--- config.mk ---
export PLATFORM = ihp-sg13g2
export DESIGN_NAME = apb4_param_reg_bank
export DESIGN_NICKNAME = d
export VERILOG_FILES = /design/src/rtl/apb4_param_reg_bank.sv
export SDC_FILE = /design/constraint.sdc
export NUM_CORES = 1
export LEC_CHECK = 0
export ABC_AREA = 0
export BUFFER_PORTS_ARGS = -buffer_cell sg13g2_buf_2
export CAP_MARGIN = 20
export CORE_AREA = 25 25 217 220
export CTS_CLUSTER_SIZE = 7
export DETAILED_ROUTE_END_ITERATION = 10
export DIE_AREA = 0 0 242 245
export PLACE_DENSITY = 0.85
export SLEW_MARGIN = 15
export SYNTH_ARGS = -nofsm -noshare
export SYNTH_HDL_FRONTEND = slang
export SYNTH_SLANG_ARGS = --single-unit
--- constraint.sdc ---
create_clock -name pclk -period 2.9 [get_ports pclk]
set_clock_uncertainty 0.05 [all_clocks]
set_input_delay 0.58 -clock pclk [delete_from_list [all_inputs] [get_ports pclk]]
set_output_delay 0.58 -clock pclk [all_outputs]
set_load 0.02 [all_outputs]
--- src/rtl/apb4_param_reg_bank.sv ---
`default_nettype none
// ============================================================================
// Module      : apb4_param_reg_bank
// Description : APB4 slave with NUM_REGS 32-bit data registers, a CTRL word
//               holding a sticky LOCK bit, a read-only CoreSight-style ID
//               block and a configurable number of access-phase wait states.
// Ports       : pclk, presetn (async, active-low)
//               psel, penable, pwrite, paddr, pstrb, pprot, pwdata (APB4 in)
//               ecorevnum (ECO revision, reported in PID3)
//               prdata, pready, pslverr (APB4 out)
// Revision    : 1.0 - initial release
// ============================================================================
module apb4_param_reg_bank #(
    parameter int ADDRWIDTH   = 12,
    parameter int NUM_REGS    = 8,
    parameter int WAIT_STATES = 0
) (
    input  logic                 pclk,
    input  logic                 presetn,
    input  logic                 psel,
    input  logic                 penable,
    input  logic                 pwrite,
    input  logic [ADDRWIDTH-1:0] paddr,
    input  logic [3:0]           pstrb,
    input  logic [2:0]           pprot,
    input  logic [31:0]          pwdata,
    input  logic [3:0]           ecorevnum,
    output logic [31:0]          prdata,
    output logic                 pready,
    output logic                 pslverr
);

    localparam int         c_IDX_W = (NUM_REGS > 1) ? $clog2(NUM_REGS) : 1;
    localparam logic [3:0] c_WAIT  = 4'(WAIT_STATES);

    typedef enum logic [0:0] {
        ST_IDLE   = 1'b0,
        ST_ACCESS = 1'b1
    } state_t;

    state_t        r_state;
    state_t        w_state_nxt;
    logic [3:0]    r_wait_cnt;
    logic [3:0]    w_wait_nxt;
    logic [31:0]   r_regs [NUM_REGS];
    logic          r_lock;

    logic [11:0]        w_off;
    logic [9:0]         w_word;
    logic [c_IDX_W-1:0] w_idx;
    logic               w_hi_ok;
    logic               w_hit_data;
    logic               w_hit_ctrl;
    logic               w_hit_id;
    logic               w_mapped;
    logic               w_wr_err;
    logic               w_err;
    logic               w_complete;
    logic               w_commit;
    logic [31:0]        w_id_data;
    logic [31:0]        w_rdata;
    logic               w_unused;

    // ------------------------------------------------------------------
    // Address decode. Everything above the 4 KB window is unmapped.
    // ------------------------------------------------------------------
    assign w_off      = paddr[11:0];
    assign w_word     = w_off[11:2];
    assign w_idx      = w_off[c_IDX_W+1:2];
    assign w_hi_ok    = ((paddr >> 12) == '0);
    assign w_hit_data = w_hi_ok && (w_off < 12'h800) && (w_word < 10'(NUM_REGS));
    assign w_hit_ctrl = w_hi_ok && (w_word == 10'h200);
    // 0xFC0-0xFFC: reserved words read 0, ID words read constants
    assign w_hit_id   = w_hi_ok && (w_off >= 12'hFC0);
    assign w_mapped   = w_hit_data || w_hit_ctrl || w_hit_id;

    // Reads ignore pprot and LOCK; writes need privilege and a writable target
    assign w_wr_err = !pprot[0] || !w_mapped || w_hit_id || (w_hit_data && r_lock);
    assign w_err    = pwrite ? w_wr_err : !w_mapped;

    assign w_complete = (r_state == ST_ACCESS) && psel && penable && (r_wait_cnt == 4'd0);
    assign w_commit   = w_complete && pwrite && !w_wr_err;

    assign w_unused = ^{pprot[2:1], paddr[1:0]};

    // ------------------------------------------------------------------
    // Transfer FSM
    // ------------------------------------------------------------------
    always_ff @(posedge pclk or negedge presetn) begin
        if (!presetn) begin
            r_state    <= ST_IDLE;
            r_wait_cnt <= 4'd0;
        end else begin
            r_state    <= w_state_nxt;
            r_wait_cnt <= w_wait_nxt;
        end
    end

    always_comb begin
        w_state_nxt = r_state;
        w_wait_nxt  = r_wait_cnt;
        case (r_state)
            ST_IDLE: begin
                if (psel && !penable) begin
                    w_state_nxt = ST_ACCESS;
                    w_wait_nxt  = c_WAIT;
                end
            end
            ST_ACCESS: begin
                if (!psel) begin
                    // master abandoned the transfer: drop it without a commit
                    w_state_nxt = ST_IDLE;
                    w_wait_nxt  = 4'd0;
                end else if (r_wait_cnt != 4'd0) begin
                    w_wait_nxt = r_wait_cnt - 4'd1;
                end else if (penable) begin
                    w_state_nxt = ST_IDLE;
                end
            end
            default: begin
                w_state_nxt = ST_IDLE;
                w_wait_nxt  = 4'd0;
            end
        endcase
    end

    assign pready = (r_state == ST_IDLE) || (r_wait_cnt == 4'd0);

    // ------------------------------------------------------------------
    // Storage
    // ------------------------------------------------------------------
    always_ff @(posedge pclk or negedge presetn) begin
        if (!presetn) begin
            for (int i = 0; i < NUM_REGS; i++) begin
                r_regs[i] <= 32'd0;
            end
        end else if (w_commit && w_hit_data) begin
            for (int b = 0; b < 4; b++) begin
                if (pstrb[b]) begin
                    r_regs[w_idx][8*b +: 8] <= pwdata[8*b +: 8];
                end
            end
        end
    end

    // LOCK is sticky: only a reset clears it
    always_ff @(posedge pclk or negedge presetn) begin
        if (!presetn) begin
            r_lock <= 1'b0;
        end else if (w_commit && w_hit_ctrl && pstrb[0] && pwdata[0]) begin
            r_lock <= 1'b1;
        end
    end

    // ------------------------------------------------------------------
    // Read path
    // ------------------------------------------------------------------
    always_comb begin
        w_id_data = 32'd0;
        case (w_off[5:2])
            4'h4:    w_id_data = 32'h0000_0004;
            4'h8:    w_id_data = 32'h0000_0019;
            4'h9:    w_id_data = 32'h0000_00B8;
            4'hA:    w_id_data = 32'h0000_001B;
            4'hB:    w_id_data = {24'h0, ecorevnum, 4'h0};
            4'hC:    w_id_data = 32'h0000_000D;
            4'hD:    w_id_data = 32'h0000_00F0;
            4'hE:    w_id_data = 32'h0000_0005;
            4'hF:    w_id_data = 32'h0000_00B1;
            default: w_id_data = 32'd0;
        endcase
    end

    always_comb begin
        w_rdata = 32'd0;
        if (w_hit_data) begin
            w_rdata = r_regs[w_idx];
        end else if (w_hit_ctrl) begin
            w_rdata = {31'd0, r_lock};
        end else if (w_hit_id) begin
            w_rdata = w_id_data;
        end
    end

    assign prdata  = (w_complete && !pwrite) ? w_rdata : 32'd0;
    assign pslverr = w_complete ? w_err : 1'b0;

endmodule
`default_nettype wire

; ---- Word level (Yosys, flattened, before mapping)
; Index checks and enable logic that the tools add are counted.
[classes]
n_addsub = 1
n_mul = 0
n_div = 0
order_cmp = 5
n_eq_ne = 12
n_shift = 0
muxes = 38
n_bitwise = 2
n_reduce_logical = 28
[op_table]
columns = op, count
row1 = 256-bit two-way mux, 7
row2 = 256-bit bitwise mux, 4
row3 = 32-bit demux with 3-bit select, 4
row4 = 32-bit two-way mux, 7
row5 = 32-bit binary-select mux with 3-bit select, 1
row6 = 8-bit one-hot mux with 9 select lines, 1
row7 = "4-bit == test, second input constant", 8
row8 = 24-bit two-way mux, 1
row9 = 16-bit two-way mux, 1
row10 = 1-bit logical AND, 14
row11 = "12-bit >= comparator, second input constant", 1
row12 = "12-bit less-than comparator, second input constant", 1
row13 = 4-bit two-way mux, 3
row14 = "10-bit == test, second input constant", 1
row15 = "10-bit by 4-bit less-than comparator with 1-bit output, second input constant", 1
row16 = 8-bit two-way mux, 1
row17 = 4-bit one-hot mux with 2 select lines, 1
row18 = 1-bit logical OR, 6
row19 = 1-bit two-way mux, 6
row20 = 1-bit logical NOT, 5
row21 = "4-bit by 3-bit == test with 1-bit output, second input constant", 1
row22 = "4-bit >= comparator, second input constant", 1
row23 = 4-bit logical NOT, 1
row24 = "4-bit by 1-bit less-than comparator with 1-bit output, second input constant", 1
row25 = other kinds (8), 8
[word_totals]
ff_bits = 262
latch_bits = 0
ramBits = 0
rom_bits = 0
inputBits = 60
output_inout_bits = 34
elab_cells = 97
memories = 0

; ---- Depth between registers and ports, before layout
; Gate-level depths: netlist of run 1.
[logic_depth]
ltp_word = 20
ltp_mapped = 8
ltp_nobuf = 4

; ---- Worst setup path after synthesis of run 1
; Ideal clock, no wire load.
[synth_path]
kind = input -> output
start = in paddr[4]
end = out prdata[0]
t_arrival_ns = 1.567
t_required_ns = 2.270
setup_slack_ns = 0.703
cell_stages = 7
n_path_buf = 3
cell_sequence = buf_2 > buf_1 > buf_1 > nand2_1 > a21oi_1 > a22oi_1 > o21ai_1
[synth_via]
elab_chain_len = 6
elab_cells_between_ends = 23
classes_between = order compare (3) / eq/ne (10) / mux (8) / bitwise (1) / reduce/logical (1)
[synth_lines]
columns = element, line
row1 = "start, declared", 23  ; input logic [ADDRWIDTH-1:0] paddr,
row2 = branches (longest 4 deep; another with 12-bit >= comparator), -
row3 = 32-bit two-way mux *, 176  ; if (w_hit_data) begin
row4 = 32-bit two-way mux *, 185  ; assign prdata = (w_complete && !pwrite) ? w_rdata : 32'd0;
row5 = "end, declared", 28  ; output logic [31:0] prdata,
; Mark *: on every way between the ends. The select of a mux whose other input is x is not followed.

; ---- Final worst setup path of run 1
[layout_path]
start = reg r_wait_cnt[0]
end = out prdata[6]
[layout_via]
elab_chain_len = 4
[layout_lines]
columns = element, line
row1 = "start, declared", 43  ; logic [3:0] r_wait_cnt;
row2 = "start signal, assigned", 95  ; r_wait_cnt <= w_wait_nxt;
row3 = 4-bit logical NOT, 81  ; assign w_complete = (r_state == ST_ACCESS) && psel && penable && (r_wait_cnt == 4'd0);
row4 = 1-bit logical AND, 81
row5 = 1-bit logical AND, 185
row6 = 32-bit two-way mux, 185
; No other way between the ends.

==> results by group, run 1 <==
Floorplanning
  • # IOs: 94
  • DIE HEIGHT: 245 um
  • Initial core utilization: 0.639
  • Tap Cells: 0
  • Core area: 36,900 um^2
  • Die ar.: 59,300 um^2
  • Die width: 242 um
  • FP Rows: 51

Drt
  • Routed wl Metal4: 1.08 mm
  • Final wirelength: 41.4 mm
  • First-pass DRT Iterations: 4
  • DRC: 0
  • Metal2 Wirelength: 22.9 mm
  • DRT antenna net count: 0
  • First DRT Iteration DRCs: 514
  • DR WL/cell: 37.8 um
  • Avg Vias per Cell: 7.29
  • WL Metal3: 17.4 mm
  • Via count: 7,987

Finish
  • Layout Nets: 1,154
  • Commonest non-fill, non-tap cell in the layout: dfrbpq_1
  • Inserted Diodes: 0
  • Post-route cell area: 26,300 um^2
  • Most frequent cells in the layout: dfrbpq_1 (262), mux2_1 (260), buf_1 (125)
  • Layout area overhead: 11.4%
  • Proportion of layout cells with a drive suffix above 1: 0.154

Placement
  • Gpl congestion: 0.492
  • Dpl hpwl: 29.2 mm
  • Dpl cell area: 24,200 um^2
  • I/O Buffers: 89

Clock network
  • CTS H-Tree Depth: 3
  • Hold buffer count at CTS: 0
  • Deepest clock path buffer count: 3
  • Post-CTS Setup Inserts: 0
  • Clock buffer count from CTS: 47
  • CTS tree: built
  • Worst skew pair latency: 0.31 ns
  • CTS sink count: 262
  • CTS root buffer: buf_8
  • Worst-path clk slew: 0.02 ns
  • PostCTS Resize Cnt: 0

Timing
  • Tmin final: 2.51 ns
  • Fmax: 398 MHz
  • Worst relative slew slack: 0.817
  • Final Hold Vio Count: 0
  • RSZ-0062 raised after global routing: no
  • Worst slew pin tran: 0.460 ns
  • Setup TNS: 0 ns
  • Max-fanout violation count: 0
  • Final Max Tran Viols: 0
  • Setup violators final: 0
  • Fin crit share: 0.867

GRT
  • Vias in the first global route: 8,546
  • Largest net degree at the start of global routing: 9
  • Initial antenna violation count: 0
  • Gr ovfl total: 0
  • Global-route wire length before repair: 64.0 mm
  • GRT Overall Usage: 0.0918

Critical path
  • Slowest cell on the critical path: nand4_1
  • Crit end category: primary output
  • Setup CP Type: flop to primary output
  • Worst-path cell chain: nor4_2 -> buf_1 -> nand4_1 -> nor3_1 -> a21o_1 -> buf_2
  • Critical Path RT: 2.27 ns
  • Worst path max stage delay: 0.43 ns
  • Max FO, Critical Path: 8
  • Crit path DAT: 1.88 ns
  • Critical path startpoint category: flop

Synthesis
  • Mapped cell area: 23,600 um^2
  • Register area share after synthesis: 0.544
  • Seq cells post-synth: 262
  • Ys flop type: dfrbpq_1
  • Warnings from Yosys: 1
  • Yosys top cell area share: 0.544
  • Synth area leader: dfrbpq_1
  • Syn Area/Cell: 25.1 um^2
  • Post-synth net total: 998
  • Syn Inst Count: 938
  • Synth top area cells: dfrbpq_1 (54%), mux2_1 (20%), mux4_1 (10%)
  • Unique masters post-synth: 30

Status
  • Status: complete, no violations

Power
  • Leakage: 867 nW
  • PwrDens: 324 nW/um^2
  • Peak supply drop: 3.91 mV

Min path
  • Worst hold-check path type: flop to flop

Flow run
  • Max-cap violations: 0
[cells in the mapped netlist, types with 12 or more instances]
cell type,count
a21oi_1,33
buf_1,66
buf_2,26
buf_4,14
dfrbpq_1,262
mux2_1,260
mux4_1,64
nand2_1,14
nand3_1,21
nor2_1,33
nor2b_1,28
nor4_2,19
o21ai_1,12
[critical path, delay by kind of cell, from the launching register on]
family | cells | cell delay (ns)
AOI/OAI and AO/OA | 1 | 0.16
DFF | 1 | 0.24
and+or+nand+nor | 3 | 0.85
buffers and inverters | 2 | 0.33
[state kept, by name (all words and copies together) (netlist names)]
signal,cells
r_state,1
r_wait_cnt,4
r_lock,1
r_regs,256
[path summary, 6_finish.rpt]
kind	slack (ns)	end	cells past startpoint	from
hold reg to reg	0.26	r_regs[86]	1	r_regs[86]
setup reg to reg	0.88	r_regs[87]	8	r_wait_cnt[0]
hold / removal	0.26	r_regs[86]	1	r_regs[86]
max in group asynchronous	1.44	r_regs[225]	5	presetn
min in group asynchronous	0.50	r_regs[113]	1	presetn
setup / recovery	0.39	prdata[6]	6	r_wait_cnt[0]
[final cells by class]
| type | count | area [um^2] |
|---|---|---|
| inverter | 7 | 38.1 |
| fill | 1449 | 10600 |
| timing repair buffer | 224 | 1830 |
| clock inverter | 1 | 10.9 |
| sequential | 262 | 12800 |
| multi-input combinational | 552 | 9540 |
| clock buffer | 49 | 2030 |
[cells by family after synthesis]
family / count (synthesis) / synth area share
compound gates: 51 / 0.0205
flops: 262 / 0.544
mux: 324 / 0.303
simple gates: 177 / 0.0805
buf+inv: 124 / 0.0515
[metrics by stage]
stage          setup slack [ns]  std cells  power (mW)   util  hold slack [ns]
6_report                  0.385       1095        8.52  0.712            0.265
5_1_grt                   0.236       1095        8.67  0.712            0.273
4_1_cts                   0.355       1095        8.52  0.712            0.267
3_5_place_dp              0.416       1045        5.24  0.656            0.255
3_3_place_gp              0.425       1045        5.23  0.656            0.251
2_1_floorplan             0.703        938        5.13      -            0.233
[where the power goes]
group	internal, mW	switching (mW)
Sequential	4.90	0.00108
Combinational	0.140	0.164
Clock	2.23	1.09
Total	7.26	1.26
[per-layer routing]
layer	GRT usage	up-vias	share of wire
Metal5	0	-	0
Metal4	0.00108	0	0.026
Metal3	0.137	168	0.42
Metal2	0.239	3799	0.55
Metal1	-	4020	-
No activity file was read; power rests on OpenSTA's default activity.
==> inputs of run 2 (changes only) <==
--- a/config.mk
+++ b/config.mk
@@ -8,11 +8,11 @@
 export ABC_AREA = 0
 export BUFFER_PORTS_ARGS = -buffer_cell sg13g2_buf_2
 export CAP_MARGIN = 20
-export CORE_AREA = 25 25 217 220
+export CORE_AREA = 25 25 225 228
 export CTS_CLUSTER_SIZE = 7
 export DETAILED_ROUTE_END_ITERATION = 10
-export DIE_AREA = 0 0 242 245
-export PLACE_DENSITY = 0.85
+export DIE_AREA = 0 0 250 253
+export PLACE_DENSITY_LB_ADDON = 0.15
 export SLEW_MARGIN = 15
 export SYNTH_ARGS = -nofsm -noshare
 export SYNTH_HDL_FRONTEND = slang
==> constraint.sdc (replaced) <==
create_clock -name pclk -period 2.8 [get_ports pclk]
set_clock_uncertainty 0.05 [all_clocks]
set_input_delay 0.56 -clock pclk [delete_from_list [all_inputs] [get_ports pclk]]
set_output_delay 0.56 -clock pclk [all_outputs]
set_load 0.02 [all_outputs]
==> results by group, run 2 (synthesized netlist as in run 1, its figures left out) <==
Clock network
  • PostCTS Resize Cnt: 0
  • CTS sink count: 262
  • CTS H-Tree Depth: 3
  • Deepest clock path buffer count: 3
  • CTS tree: built
  • Clock buffer count from CTS: 47
  • Post-CTS Setup Inserts: 0
  • Hold buffer count at CTS: 0
  • CTS root buffer: buf_8
  • Worst skew pair latency: 0.30 ns
  • Worst-path clk slew: 0.02 ns

Critical path
  • Setup CP Type: flop to primary output
  • Reg2reg path depth: 7
  • Critical Path RT: 2.19 ns
  • Worst setup startpoint: r_wait_cnt[0]
  • Max FO, Critical Path: 8
  • Reg-to-reg startpoint: r_wait_cnt[0]
  • RR Endpoint: r_regs[220]
  • Crit path DAT: 1.83 ns
  • Critical path startpoint category: flop
  • Setup crit end: prdata[24]
  • Crit end category: primary output
  • Reg2reg setup slack: 0.74 ns

Finish
  • Most frequent cells in the layout: dfrbpq_1 (262), mux2_1 (260), buf_1 (116)
  • Max FFs per register: 256
  • Inserted Diodes: 0
  • Commonest non-fill, non-tap cell in the layout: dfrbpq_1
  • Largest reg by FF count: r_regs
  • Largest registers: r_regs x256, r_wait_cnt x4
  • Layout Nets: 1,153
  • Proportion of layout cells with a drive suffix above 1: 0.162
  • Layout area overhead: 11.5%

Timing
  • Worst relative slew slack: 0.846
  • Final Max Tran Viols: 0
  • Final Hold Vio Count: 0
  • Fin crit share: 0.871
  • Final setup margin: 0.362 ns
  • Fmax: 410 MHz
  • Tmin final: 2.44 ns
  • Max-fanout violation count: 0
  • Worst slew pin tran: 0.387 ns
  • Final hold slack: 0.263 ns
  • RSZ-0062 raised after global routing: no
  • Setup violators final: 0
  • Setup TNS: 0 ns

Floorplanning
  • Die ar.: 63,300 um^2
  • Tap Cells: 0
  • Core area: 39,900 um^2
  • # IOs: 94
  • DIE HEIGHT: 253 um
  • FP Rows: 53
  • Initial core utilization: 0.591
  • Die width: 250 um

Placement
  • Dpl ws: 0.380 ns
  • Dpl hpwl: 30.9 mm
  • I/O Buffers: 89
  • Gpl congestion: 0.490

Power
  • Seq pwr share: 0.575
  • Power share of the combinational group: 0.036
  • Leakage: 1040 nW
  • PwrDens: 335 nW/um^2
  • Clk pwr share: 0.389
  • Sw Share: 0.147
  • NetSw: 1.29 mW
  • Internal Power: 7.52 mW
  • Total Power: 8.82 mW
  • Peak supply drop: 5.78 mV

GRT
  • Global-route wire length before repair: 65.8 mm
  • Initial antenna violation count: 0
  • GRT Overall Usage: 0.0891
  • Largest net degree at the start of global routing: 9
  • Vias in the first global route: 8,776
  • Gr ovfl total: 0

Drt
  • DRT antenna net count: 0
  • Final wirelength: 43.1 mm
  • DRC: 0
  • Avg Vias per Cell: 7.42
  • Via count: 8,120
  • DR WL/cell: 39.4 um
  • First-pass DRT Iterations: 5
  • First DRT Iteration DRCs: 552

Status
  • Status: complete, no violations

Min path
  • Worst hold-check path type: flop to flop

Flow run
  • Max-cap violations: 0
run 2: worst max-delay path, stage by stage, from the launching register on:
cell,delay [ns]
dfrbpq_1,0.24
or4_1,0.26
nor3_1,0.25
nand3_1,0.18
buf_2,0.20
buf_1,0.18
nor2_1,0.09
buf_2,0.12
run 2: worst min-delay path by stage:
stage / start / to / slack (ns) / cells past startpoint
4_1_cts: r_regs[163] / r_regs[163] / 0.27 / 1
3_5_place_dp: r_regs[212] / r_regs[212] / 0.26 / 1
3_3_place_gp: r_wait_cnt[3] / r_wait_cnt[3] / 0.25 / 1
2_1_floorplan: r_wait_cnt[3] / r_wait_cnt[3] / 0.23 / 1
6_report: r_regs[137] / r_regs[137] / 0.26 / 1
5_1_grt: r_regs[137] / r_regs[137] / 0.27 / 1
run 2: cell type report:
cell class / count / area [um^2]
clock inverters: 1 / 10.9
inverters: 7 / 38.1
clock buffers: 49 / 2030
fillers: 1715 / 13600
flip-flops and latches: 262 / 12800
repair buffers: 223 / 1850
multi-input cells: 552 / 9540
run 2: power groups by stage:
stage / registers, mW / logic (mW) / clock network, mW
3_5_place_dp: 5.11 / 0.315 / 0
6_report: 5.07 / 0.318 / 3.43
3_3_place_gp: 5.11 / 0.303 / 0
4_1_cts: 5.07 / 0.317 / 3.44
5_1_grt: 5.07 / 0.339 / 3.58
2_1_floorplan: 5.11 / 0.193 / 0
run 2: routing by layer:
layer | GRT usage | vias to the layer above | wire, um
Metal5 | 0 | - | 4
Metal4 | 0.00108 | 2 | 1080
Metal3 | 0.134 | 162 | 18400
Metal2 | 0.230 | 3938 | 23700
Metal1 | - | 4018 | -
run 2: through the flow:
stage                     std cells  area, um^2   util
after floorplan                 938       23600      -
after global placement         1044       24300  0.608
after detailed placement       1044       24300  0.608
after CTS                      1094       26300  0.659
after global routing           1094       26300  0.659
final                          1094       26300  0.659
